===== config.mk =====
export PLATFORM = ihp-sg13g2
export DESIGN_NAME = des_entry_sequencer
export DESIGN_NICKNAME = d
export VERILOG_FILES = /design/src/rtl/des_entry_sequencer.sv
export SDC_FILE = /design/constraint.sdc
export NUM_CORES = 1
export LEC_CHECK = 0
export BUFFER_PORTS_ARGS = -buffer_cell sg13g2_buf_2
export CAP_MARGIN = 25
export CORE_ASPECT_RATIO = 0.75
export CORE_MARGIN = 30
export CORE_UTILIZATION = 52
export DETAILED_ROUTE_END_ITERATION = 8
export HOLD_SLACK_MARGIN = 0.05
export PLACE_DENSITY = 0.82
export SETUP_SLACK_MARGIN = 0.4
export SYNTH_ARGS = -nofsm -noshare
export SYNTH_HDL_FRONTEND = slang
export SYNTH_SLANG_ARGS = --single-unit
export TNS_END_PERCENT = 30

===== constraint.sdc =====
create_clock -name clk -period 1.55 [get_ports clk]
set_input_delay 0.31 -clock clk [delete_from_list [all_inputs] [get_ports clk]]
set_output_delay 0.31 -clock clk [all_outputs]
set_load 0.005 [all_outputs]

===== src/rtl/des_entry_sequencer.sv =====
// Entry sequencer for the text-encryption design: collects a key and a plaintext as
// four 16-bit switch words each, launches the DES core and holds the ciphertext.
`timescale 1ns/1ps

module des_entry_sequencer #(
    parameter int TIMEOUT = 1024
) (
    input  logic        clk,
    input  logic        rst,
    input  logic        btn_n,
    input  logic [15:0] sw,
    input  logic        des_done,
    input  logic [63:0] des_result,
    output logic        des_start,
    output logic [63:0] des_key,
    output logic [63:0] des_data,
    output logic [63:0] result,
    output logic        result_valid,
    output logic        busy,
    output logic [4:0]  phase
);

    localparam int CW = $clog2(TIMEOUT);
    localparam logic [CW-1:0] LAST = CW'(TIMEOUT - 1);

    // Codes are shared with the LCD message driver; do not renumber.
    typedef enum logic [4:0] {
        START      = 5'd0,
        IN_KEY_1   = 5'd1,  WAITING_1 = 5'd2,
        IN_KEY_2   = 5'd3,  WAITING_2 = 5'd4,
        IN_KEY_3   = 5'd5,  WAITING_3 = 5'd6,
        IN_KEY_4   = 5'd7,  WAITING_4 = 5'd8,
        DISP_KEY   = 5'd9,
        IN_VALUE_1 = 5'd10, WAITING_5 = 5'd11,
        IN_VALUE_2 = 5'd12, WAITING_6 = 5'd13,
        IN_VALUE_3 = 5'd14, WAITING_7 = 5'd15,
        IN_VALUE_4 = 5'd16, WAITING_8 = 5'd17,
        DISP_VALUE = 5'd18,
        WAITING    = 5'd19,
        ENCR       = 5'd20,
        DONE       = 5'd21,
        ERROR      = 5'd31
    } state_t;

    state_t        state;
    logic [CW-1:0] tmo_cnt;
    logic          sync_meta;
    logic          sync_lvl;
    logic          sync_prev;
    logic          press;
    logic          released;

    // Synchronizer and edge registers reset to the released level so reset never
    // manufactures a press.
    always_ff @(posedge clk or negedge rst) begin
        if (!rst) begin
            sync_meta <= 1'b1;
            sync_lvl  <= 1'b1;
            sync_prev <= 1'b1;
        end else begin
            // NOTE: non-blocking assignments make each stage see the previous stage's
            // old value, which is what forms the shift chain.
            sync_meta <= btn_n;
            sync_lvl  <= sync_meta;
            sync_prev <= sync_lvl;
        end
    end

    assign press    = sync_prev & ~sync_lvl;
    assign released = sync_lvl;
    assign phase    = state;

    always_ff @(posedge clk or negedge rst) begin
        if (!rst) begin
            state        <= START;
            tmo_cnt      <= '0;
            des_start    <= 1'b0;
            des_key      <= '0;
            des_data     <= '0;
            result       <= '0;
            result_valid <= 1'b0;
            busy         <= 1'b0;
        end else begin
            des_start <= 1'b0;
            case (state)
                START:      if (press) state <= IN_KEY_1;
                IN_KEY_1:   if (press) begin des_key[63:48] <= sw; state <= WAITING_1; end
                WAITING_1:  if (released) state <= IN_KEY_2;
                IN_KEY_2:   if (press) begin des_key[47:32] <= sw; state <= WAITING_2; end
                WAITING_2:  if (released) state <= IN_KEY_3;
                IN_KEY_3:   if (press) begin des_key[31:16] <= sw; state <= WAITING_3; end
                WAITING_3:  if (released) state <= IN_KEY_4;
                IN_KEY_4:   if (press) begin des_key[15:0] <= sw; state <= WAITING_4; end
                WAITING_4:  if (released) state <= DISP_KEY;
                DISP_KEY:   if (press) state <= IN_VALUE_1;
                IN_VALUE_1: if (press) begin des_data[63:48] <= sw; state <= WAITING_5; end
                WAITING_5:  if (released) state <= IN_VALUE_2;
                IN_VALUE_2: if (press) begin des_data[47:32] <= sw; state <= WAITING_6; end
                WAITING_6:  if (released) state <= IN_VALUE_3;
                IN_VALUE_3: if (press) begin des_data[31:16] <= sw; state <= WAITING_7; end
                WAITING_7:  if (released) state <= IN_VALUE_4;
                IN_VALUE_4: if (press) begin des_data[15:0] <= sw; state <= WAITING_8; end
                WAITING_8:  if (released) state <= DISP_VALUE;
                DISP_VALUE: state <= WAITING;
                WAITING: begin
                    if (press) begin
                        state     <= ENCR;
                        des_start <= 1'b1;
                        busy      <= 1'b1;
                        tmo_cnt   <= '0;
                    end
                end
                ENCR: begin
                    tmo_cnt <= tmo_cnt + CW'(1);
                    // A done arriving in the expiry cycle still counts as success.
                    if (des_done) begin
                        result       <= des_result;
                        result_valid <= 1'b1;
                        busy         <= 1'b0;
                        state        <= DONE;
                    end else if (tmo_cnt == LAST) begin
                        busy  <= 1'b0;
                        state <= ERROR;
                    end
                end
                DONE, ERROR: ;
                default: begin
                    busy  <= 1'b0;
                    state <= ERROR;
                end
            endcase
        end
    end

endmodule

==> results.md, run 1 <==
- DRT Pass-1 Iters: 6
- Core outline area: a little under 0.03 mm^2
- Fraction of layout cells with a size suffix above 1: 0.424
- Via count: about 6100
- Post-Syn Area: ~0.016 mm^2
- Port Buffers: between 200 and 300
- Total number of clock tree sinks: approximately 210
- Arrival time of data at the critical path endpoint: between 1000 and 1500 ps
- Num rows: 39
- Latest clock arrival within the worst-skew pair: 290 ps
- Combinational share of power: 0.146
- Seq pwr share: 0.584
- Final clock skew: 13.8 ps
- TAP cells: 0
- Switching share of power: 0.182
- Hold Path Class: in -> reg
- Required time at the worst-slack endpoint: 1730 ps
- Sequential cell area in the final layout: ~0.010 mm^2
- Combined area of the multi-input logic cells: roughly 0.0047 mm^2
- Register clock-pin slew on the reported worst setup and hold paths: 30 ps
- Maximum vdd ir drop: between 10000 and 15000 uV
- Reg2reg setup slack: around 240 ps
- H-tree level count: 2
- Result of the run: finished clean
- Final-report setup violation count: 0
- Setup total negative slack: 0 ps
- P_int: approximately 13 mW
- Die width: approximately 260 um
- Number of library cell types mapped by synthesis: 30
- Inserted Clock Buffers: 32
- Count of routing violations after the opening detailed-route iteration: roughly 350
- Post-cts hold buffer count: 0
- Power density over cell area: just under 800 mW/mm^2
- Post-detailed-placement half-perimeter wirelength: between 30000 and 40000 um
- Setup repair after global routing missed its margin: true
- Hold violation count in the final report: 0
- Net switching power of the design: just under 3 mW
- GR Util All Layers: 0.0887
- Sort of element at the end of the critical path: flip-flop
- Ant diodes: 0
- Synthesized netlist net count: around 660
- Pleak: roughly 730 nW
- Critical Path Fanout Max: 8
- Crit share post-route: 0.842
- Fraction of the yosys area taken by sequential cells: 0.668
- Commonest non-fill, non-tap cell in the layout: buf_2
- Post-synthesis register bit count: between 200 and 250
- Starting Density: 0.530
- Share of power burned in the clock network: 0.270
- Crit path launch type: flip-flop
- Endpoint, Worst Hold: sync_meta
- Worst slew pin tran: roughly 340 ps
- Worst-case headroom to the max-slew limit: 0.866
- CTS Root Cell: buf_8
- P&R area growth vs syn: 34.2%
- Number of pins exceeding their max-slew limit in the final report: 0
- Clock tree from TritonCTS: done
- Congestion Overflow GR: 0
- Maximum buffer depth of the clock tree: 3
- Detailed Route WL: between 30000 and 40000 um
- Number of cells traversed by the worst hold path: 2
- Vias per Instance: 6.08
- Synthesized netlist cell count: just under 600
- DRC violation count after routing: 0
- Global-route wire length before repair: between 50000 and 60000 um
- Warnings from Yosys: 1
- Max-fanout violation count: 0
- Startpoint-to-endpoint class of the critical path: reg -> reg
- Mean post-synth cell area: between 20 and 30 um^2
- Number of primary I/O pins: 284
- Total of fill cells in the finished design: ~1200
- Pin count of the biggest net entering global routing: 9
- Achievable clock frequency: 0.766 GHz
- Post-route core utilization: 0.712
- Worst reg2reg endpoint: phase[4]
- Die span in y: 210 um
- Die ar.: between 0.05 and 0.06 mm^2
- Number of global-route vias before repair: approximately 6500
- Period minus WS final: about 1300 ps
- Reg2reg start: phase[3]
- Placer congestion estimate: between 0.6 and 0.7
- Worst Hold Launch: btn_n
- Length in cells of the worst reg-to-reg path: 9
- Most frequent cells in the layout: buf_2, dfrbpq_1, mux2_1
- Number of antenna violations at the first check in global routing: 0
- Post-layout nets: 1085
- Routed wire per std cell: approximately 40 um
- Reported max-cap violation count: 0
- Final ANT Viol Nets: 0
-- power by group through the flow --
stage	logic, mW	registers, mW	clock network, mW
after floorplan	0.776	9.49	0
after global placement	2.15	9.54	0
after detailed placement	2.20	9.57	0
after CTS	2.32	9.53	4.41
after global routing	2.56	9.62	4.63
final	2.37	9.52	4.41
-- what timing repair did --
action | in CTS | in global routing
setup buffers | 28 | 26
resized for setup | 54 | 31
pin swaps | 9 | 6
setup endpoints to repair | 195 | 170
-- critical path: stages, from the launching register on --
cell and delay, ps:
dfrbpq_2 210, buf_4 110, buf_1 80, xnor2_1 100, nand4_1 170, o21ai_1 150
nor4_2 90, buf_8 100, and2_1 70, a21o_1 100
-- metrics by stage --
step | cells | hold slack [ps] | setup slack (ps) | instance area (um^2) | power [mW]
floorplan | 577 | 184 | 299 | 15700 | 10.3
global placement | 913 | 185 | 115 | 18600 | 11.7
detailed placement | 913 | 188 | 5.88 | 18600 | 11.8
CTS | 975 | 112 | 328 | 20500 | 16.3
global route | 1001 | 99.8 | 188 | 21000 | 16.8
finish | 1001 | 124 | 245 | 21000 | 16.3
-- state kept, by name (all words and copies together), names as in the netlist --
name	flops
result_valid	1
released	1
des_data	64
busy	1
result	64
sync_prev	1
sync_meta	1
tmo_cnt	10
des_start	1
phase	5
des_key	64
-- final cells by class --
cell class	count	area share
multi-input combinational	306	0.225
clock buffer	34	0.0674
inverter	7	0.00182
sequential	213	0.499
timing repair buffer	441	0.206
-- per-layer routing --
layer | up-vias | global-route usage | wire, um
Metal5 | - | 0 | 0
Metal4 | 0 | 0.00226 | 1110
Metal3 | 144 | 0.154 | 18300
Metal2 | 2889 | 0.204 | 20000
Metal1 | 3051 | - | -
-- cells in the mapped netlist (all sizes together) --
master	count	area share
nor4	3	0.0028
nand2	15	0.0070
a21o	5	0.0041
a22oi	3	0.0021
and2	3	0.0017
nand3b	2	0.0016
or3	1	0.00093
nor3	7	0.0041
a221oi	1	0.00093
inv	7	0.0024
nand3	6	0.0035
or2	1	0.00058
o21ai	21	0.012
nand4	6	0.0042
mux2	194	0.23
buf	51	0.034
dfrbpq	213	0.67
and4	5	0.0046
nor2b	6	0.0035
nand2b	5	0.0029
nor2	12	0.0060
a21oi	6	0.0035
xor2	2	0.0019
xnor2	2	0.0019
-- how the worst max path moves through the flow --
stage | from | to | slack [ps] | cells past startpoint
3_5_place_dp | released | phase[1] | 6 | 7
5_1_grt | phase[0] | result[39] | 190 | 8
2_1_floorplan | tmo_cnt[3] | phase[1] | 300 | 7
6_report | phase[3] | phase[4] | 240 | 9
4_1_cts | released | phase[1] | 330 | 8
3_3_place_gp | released | phase[1] | 120 | 7
-- cell families after synthesis --
group | count (synthesis) | synth area share
flip-flops | 213 | 0.668
multiplexers | 194 | 0.226
AND/OR/NAND/NOR | 72 | 0.0435
buffers and inverters | 58 | 0.0363
AO/OA/AOI/OAI | 36 | 0.0228
XOR/XNOR | 4 | 0.00372
Power figures use the tool's default switching activity.
==> inputs of run 2 (changes only) <==
==> constraint.sdc (replaced) <==
create_clock -name clk -period 1.3 [get_ports clk]
set_input_delay 0.26 -clock clk [delete_from_list [all_inputs] [get_ports clk]]
set_output_delay 0.26 -clock clk [all_outputs]
set_load 0.005 [all_outputs]
==> run 2 against run 1 <==
Net effect: the flow now finishes with violations (negative setup slack); register-to-register slack worse by 250 ps; via count fell by 0.64%; global-route usage increased by 0.14 points; power increased by 19%; final cell count increased by 0.60%; clock-buffer cell count stayed put; critical path type unchanged; largest power group unchanged.
==> results.md, run 2 (synthesis gave the netlist of run 1 again) <==
- Critical Path Fanout Max: 3 (was 8)
- Required time at the worst-slack endpoint: 1470 ps (was 1730 ps)
- Ant diodes: 0 (unchanged)
- H-tree level count: 2 (unchanged)
- DRT Pass-1 Iters: 4 (was 6)
- Hold Path Class: in -> reg (unchanged)
- Overall power of the completed layout: 19.5 mW (was 16.3 mW)
- Pleak: 701 nW (was 730 nW)
- TAP cells: 0 (unchanged)
- Violations in the final reports: negative setup slack
- DRC violation count after routing: 0 (unchanged)
- Crit share post-route: 1.00 (was 0.842)
- Crit path launch type: flip-flop (unchanged)
- Starting Density: 0.530 (unchanged)
- Maximum buffer depth of the clock tree: 3 (unchanged)
- Post-detailed-placement half-perimeter wirelength: 30600 um (about the same)
- Detailed Route WL: 39900 um (was 39500 um)
- Startpoint-to-endpoint class of the critical path: reg -> reg (unchanged)
- Congestion Overflow GR: 0 (unchanged)
- Die span in y: 210 um (unchanged)
- Placer congestion estimate: 0.614 (was 0.623)
- Largest registers: des_data: 64 flops, des_key: 64 flops, result: 64 flops (unchanged)
- Latest clock arrival within the worst-skew pair: 290 ps (about the same)
- Final ANT Viol Nets: 0 (unchanged)
- Worst Setup Slack post-DPL: -50.8 ps (was 5.88 ps)
- Cell count after placement: 917 (was 913)
- Setup ws final: -5.01 ps (was 245 ps)
- Number of primary I/O pins: 284 (unchanged)
- Fraction of layout cells with a size suffix above 1: 0.446 (was 0.424)
- Max-fanout violation count: 0 (unchanged)
- Port Buffers: 283 (unchanged)
- Sequential cell area in the final layout: 0.0105 mm^2 (unchanged)
- Post-layout nets: 1091 (was 1085)
- Final-report setup violation count: 1 (was 0)
- Total number of clock tree sinks: 213 (unchanged)
- Die width: 260 um (unchanged)
- Worst slew pin tran: 253 ps (was 336 ps)
- Worst-case headroom to the max-slew limit: 0.899 (was 0.866)
- P&R area growth vs syn: 39.5% (was 34.2%)
- Maximum vdd ir drop: 12800 uV (was 10500 uV)
- GR Util All Layers: 0.0901 (was 0.0887)
- Combined area of the multi-input logic cells: 0.00471 mm^2 (was 0.00472 mm^2)
- Arrival time of data at the critical path endpoint: 1480 ps (about the same)
- Setup total negative slack: -5.01 ps (was 0 ps)
- Period minus WS final: 1310 ps (about the same)
- Number of antenna violations at the first check in global routing: 0 (unchanged)
- Reported max-cap violation count: 0 (unchanged)
- Register clock-pin slew on the reported worst setup and hold paths: 30 ps (about the same)
- Setup repair after global routing missed its margin: true (unchanged)
- Core outline area: 0.0294 mm^2 (unchanged)
- Pin count of the biggest net entering global routing: 9 (unchanged)
- Final clock skew: 11.2 ps (was 13.8 ps)
- Power density over cell area: 894 mW/mm^2 (was 778 mW/mm^2)
- Post-cts hold buffer count: 0 (unchanged)
- Total of fill cells in the finished design: 1106 (was 1168)
- CTS Root Cell: buf_8 (unchanged)
- Final non-filler cell total: 1007 (was 1001)
- Achievable clock frequency: 0.766 GHz (about the same)
- Die ar.: 0.0546 mm^2 (unchanged)
- Clock tree from TritonCTS: done (unchanged)
- Number of pins exceeding their max-slew limit in the final report: 0 (unchanged)
- Number of global-route vias before repair: 6529 (was 6484)
- Commonest non-fill, non-tap cell in the layout: buf_2 (unchanged)
- Num rows: 39 (unchanged)
- Global-route wire length before repair: 55500 um (was 54700 um)
- Most frequent cells in the layout: buf_2, dfrbpq_1, mux2_1 (unchanged)
- Result of the run: finished with violations (was finished clean)
- Count of routing violations after the opening detailed-route iteration: 193 (was 348)
- Hold violation count in the final report: 0 (unchanged)
- Routed wire per std cell: 39.7 um (was 39.4 um)
- Inserted Clock Buffers: 32 (unchanged)
- Vias per Instance: 6.00 (was 6.08)
- Via count: 6045 (was 6084)
- Sort of element at the end of the critical path: flip-flop (unchanged)
-- run 2: worst paths after layout --
check / slack (ps) / startpoint / end / depth (start not counted)
min in group asynchronous: 220 / rst / des_key[1] / 1
max reg2reg: -5 / tmo_cnt[7] / phase[4] / 8
max in group asynchronous: 510 / rst / des_key[7] / 5
min: 80 / btn_n / sync_meta / 2
max: -5 / tmo_cnt[7] / phase[4] / 8
min reg2reg: 190 / sync_meta / released / 0
-- run 2: metal layers --
| metal | vias up | global-route usage | wire length (um) |
|---|---|---|---|
| Metal1 | 3051 | - | - |
| Metal2 | 2897 | 0.222 | 21900 |
| Metal3 | 95 | 0.146 | 17400 |
| Metal4 | 2 | 0 | 624 |
| Metal5 | - | 0 | 30 |
-- run 2: layout make-up --
| type | count | area share |
|---|---|---|
| Sequential cell | 213 | 0.480 |
| Timing Repair Buffer | 447 | 0.237 |
| Multi-Input combinational cell | 306 | 0.216 |
| Clock buffer | 34 | 0.0648 |
| Inverter | 7 | 0.00183 |
-- run 2: power by group --
group	internal [mW]	switching (mW)	total, mW
registers	10.8	0.530	11.4
clock network	3.45	1.83	5.27
logic	1.63	1.21	2.84
-- run 2: repair_timing --
action                                  CTS  global route
endpoints found under the setup margin  215           216
setup buffers                            29            27
gates resized for setup                  44            82
pin swaps                                 8            33
-- run 2: per-stage QoR --
stage | cell area, um^2 | util | hold slack [ps]
after floorplan | 16000 | - | 184
after global placement | 18900 | 0.641 | 184
after detailed placement | 18900 | 0.642 | 184
after CTS | 21000 | 0.713 | 75.6
after global routing | 21800 | 0.740 | 67.2
final | 21800 | 0.740 | 83.9
-- run 2: critical path: stages, from the launching register on --
cell,delay (ps)
dfrbpq_2,190
and4_1,160
and4_1,180
o21ai_1,120
nor4_2,150
buf_1,120
buf_1,80
and2_1,90
a21o_1,100
==> inputs of run 3 (changes only) <==
--- a/config.mk
+++ b/config.mk
@@ -13,6 +13,7 @@
 export DETAILED_ROUTE_END_ITERATION = 8
 export HOLD_SLACK_MARGIN = 0.05
 export PLACE_DENSITY = 0.82
+export RECOVER_POWER = 25
 export SETUP_SLACK_MARGIN = 0.4
 export SYNTH_ARGS = -nofsm -noshare
 export SYNTH_HDL_FRONTEND = slang
==> run 3 against run 2 <==
Net effect: the run still ends with negative setup slack unresolved; sequential power about the same; clock skew down 2.7 ps; highest routed layer unchanged; flip-flop and latch count unchanged; critical path depth unchanged.
==> results.md, run 3 (synthesis gave the netlist of run 1 again) <==
- Hold violation count in the final report: 0 (unchanged)
- Hold Path Class: in -> reg (unchanged)
- Post-detailed-placement half-perimeter wirelength: 30600 um (unchanged)
- Via count: 6041 (was 6045)
- Metal3 WL post-DR: 17500 um (was 17400 um)
- Final clock skew: 8.46 ps (was 11.2 ps)
- Most frequent cells in the layout: buf_2, dfrbpq_1, mux2_1 (unchanged)
- Setup ws final: -33.6 ps (was -5.01 ps)
- Slowest cell delay on critical path: 190 ps (about the same)
- Pin count of the biggest net entering global routing: 9 (unchanged)
- H-tree level count: 2 (unchanged)
- Count of routing violations after the opening detailed-route iteration: 189 (was 193)
- Global-route wire length before repair: 55500 um (unchanged)
- Core outline area: 0.0294 mm^2 (unchanged)
- Placement Cell Area: 0.0189 mm^2 (unchanged)
- Post-cts hold buffer count: 0 (unchanged)
- Clock tree from TritonCTS: done (unchanged)
- Die width: 260 um (unchanged)
- Family with the most delay on the worst path: simple AND/OR/NAND/NOR gates (unchanged)
- CP Cell Sequence: and4_1, and4_1, o21ai_1, nor4_2, buf_1, buf_1, and2_1, a21o_1 (unchanged)
- Commonest non-fill, non-tap cell in the layout: buf_2 (unchanged)
- Fraction of layout cells with a size suffix above 1: 0.426 (was 0.446)
- GR Util All Layers: 0.0901 (unchanged)
- Worst Path Buf+Inv: 2 (unchanged)
- Largest registers: des_data: 64 flops, des_key: 64 flops, result: 64 flops (unchanged)
- Final non-filler cell total: 1007 (unchanged)
- Worst Hold Launch: btn_n (unchanged)
- Crit share post-route: 1.03 (was 1.00)
- Total of fill cells in the finished design: 1122 (was 1106)
- Ant diodes: 0 (unchanged)
- TAP cells: 0 (unchanged)
- Sum of routed wire segments on Metal2: 21800 um (was 21900 um)
- Cell count after placement: 917 (unchanged)
- Routed wire length on Metal4: 655 um (was 624 um)
- DRC violation count after routing: 0 (unchanged)
- Worst Setup Slack post-DPL: -50.8 ps (unchanged)
- Worst path slowest cell: dfrbpq_2 (unchanged)
- Setup repair after global routing missed its margin: true (unchanged)
- Achievable clock frequency: 0.750 GHz (was 0.766 GHz)
- Post-layout nets: 1091 (unchanged)
- Sort of element at the end of the critical path: flip-flop (unchanged)
- Number of primary I/O pins: 284 (unchanged)
- Total number of clock tree sinks: 213 (unchanged)
- Number of pins exceeding their max-slew limit in the final report: 0 (unchanged)
- Power density over cell area: 897 mW/mm^2 (was 894 mW/mm^2)
- Worst slew pin tran: 251 ps (was 253 ps)
- Max-fanout violation count: 0 (unchanged)
- Congestion Overflow GR: 0 (unchanged)
- Start point of the critical path: tmo_cnt[7] (unchanged)
- Die ar.: 0.0546 mm^2 (unchanged)
- Num rows: 39 (unchanged)
- Critical Path Fanout Max: 3 (unchanged)
- Detailed Route WL: 39900 um (about the same)
- Startpoint-to-endpoint class of the critical path: reg -> reg (unchanged)
- Final instance area: 0.0217 mm^2 (was 0.0218 mm^2)
- Seq pwr share: 0.584 (was 0.583)
- Number of antenna violations at the first check in global routing: 0 (unchanged)
- Die span in y: 210 um (unchanged)
- Maximum buffer depth of the clock tree: 3 (unchanged)
- Latest clock arrival within the worst-skew pair: 290 ps (about the same)
- Post-route core utilization: 0.736 (was 0.740)
- Number of global-route vias before repair: 6529 (unchanged)
- DRT Pass-1 Iters: 4 (unchanged)
- Reported max-cap violation count: 0 (unchanged)
- Port Buffers: 283 (unchanged)
- Routed wire per std cell: 39.7 um (about the same)
- Final-report setup violation count: 2 (was 1)
- Inserted Clock Buffers: 32 (unchanged)
- Violations in the final reports: negative setup slack (unchanged)
- Starting Density: 0.530 (unchanged)
- P_int: 15.9 mW (about the same)
- Crit path launch type: flip-flop (unchanged)
- Period minus WS final: 1330 ps (was 1310 ps)
- Vias per Instance: 6.00 (about the same)
- Worst-case headroom to the max-slew limit: 0.900 (was 0.899)
- Share of power burned in the clock network: 0.271 (about the same)
- Result of the run: finished with violations (unchanged)
- Reg2reg start: tmo_cnt[7] (unchanged)
- Net switching power of the design: 3.55 mW (was 3.57 mW)
- Required time at the worst-slack endpoint: 1470 ps (about the same)
- Maximum vdd ir drop: 9670 uV (was 12800 uV)
- Pleak: 704 nW (was 701 nW)
- P&R area growth vs syn: 38.7% (was 39.5%)
- Placer congestion estimate: 0.614 (unchanged)
- Final ANT Viol Nets: 0 (unchanged)
- Register clock-pin slew on the reported worst setup and hold paths: 30 ps (about the same)
- Switching share of power: 0.182 (was 0.183)
- CTS Root Cell: buf_8 (unchanged)
- Combinational share of power: 0.145 (was 0.146)
- Arrival time of data at the critical path endpoint: 1500 ps (was 1480 ps)
-- run 3: changes by cell type in the layout (fill, tap and decap cells not counted) --
cell   previous run  this run
buf_1            72        92
buf_2           315       302
buf_4             5         4
buf_8            42        36
-- run 3: final timing paths --
kind	end	slack (ps)	cells past startpoint
setup / recovery	phase[4]	-30	8
hold / removal	sync_meta	90	2
min in group asynchronous	des_key[1]	260	1
hold reg to reg	released	190	0
max in group asynchronous	des_key[7]	180	5
setup reg to reg	phase[4]	-30	8
-- run 3: what timing repair did --
item,in CTS,in global routing
resized for setup,44,82
setup endpoints to repair,215,216
setup buffers,29,27
pin swaps,8,33
-- run 3: layer usage --
layer   up-vias  global-route usage  share of wire
Metal1     3053                   -              -
Metal2     2901               0.222           0.55
Metal3       85               0.146           0.44
Metal4        2                   0          0.016
Metal5        -                   0        0.00065
-- run 3: power groups by stage --
stage	Combinational, mW	Sequential (mW)	Clock [mW]
finish	2.82	11.4	5.26
global route	3.05	11.5	5.50
detailed placement	2.69	11.4	0
floorplan	0.946	11.3	0
CTS	2.77	11.4	5.28
global placement	2.63	11.4	0
-- run 3: final cells by class --
class	instances	area, um^2	area share
sequential	213	10500	0.483
multi-input combinational	306	4710	0.218
inverter	7	39.9	0.00184
clock buffer	34	1410	0.0652
timing repair buffer	447	5030	0.232
-- run 3: stage by stage --
| stage | total power, mW | setup TNS (ps) | hold WS [ps] |
|---|---|---|---|
| after CTS | 19.4 | 0 | 75.6 |
| after global placement | 14.0 | -172 | 184 |
| after detailed placement | 14.1 | -854 | 184 |
| final | 19.4 | -52.9 | 90.5 |
| after floorplan | 12.3 | 0 | 184 |
| after global routing | 20.0 | -249 | 81.8 |
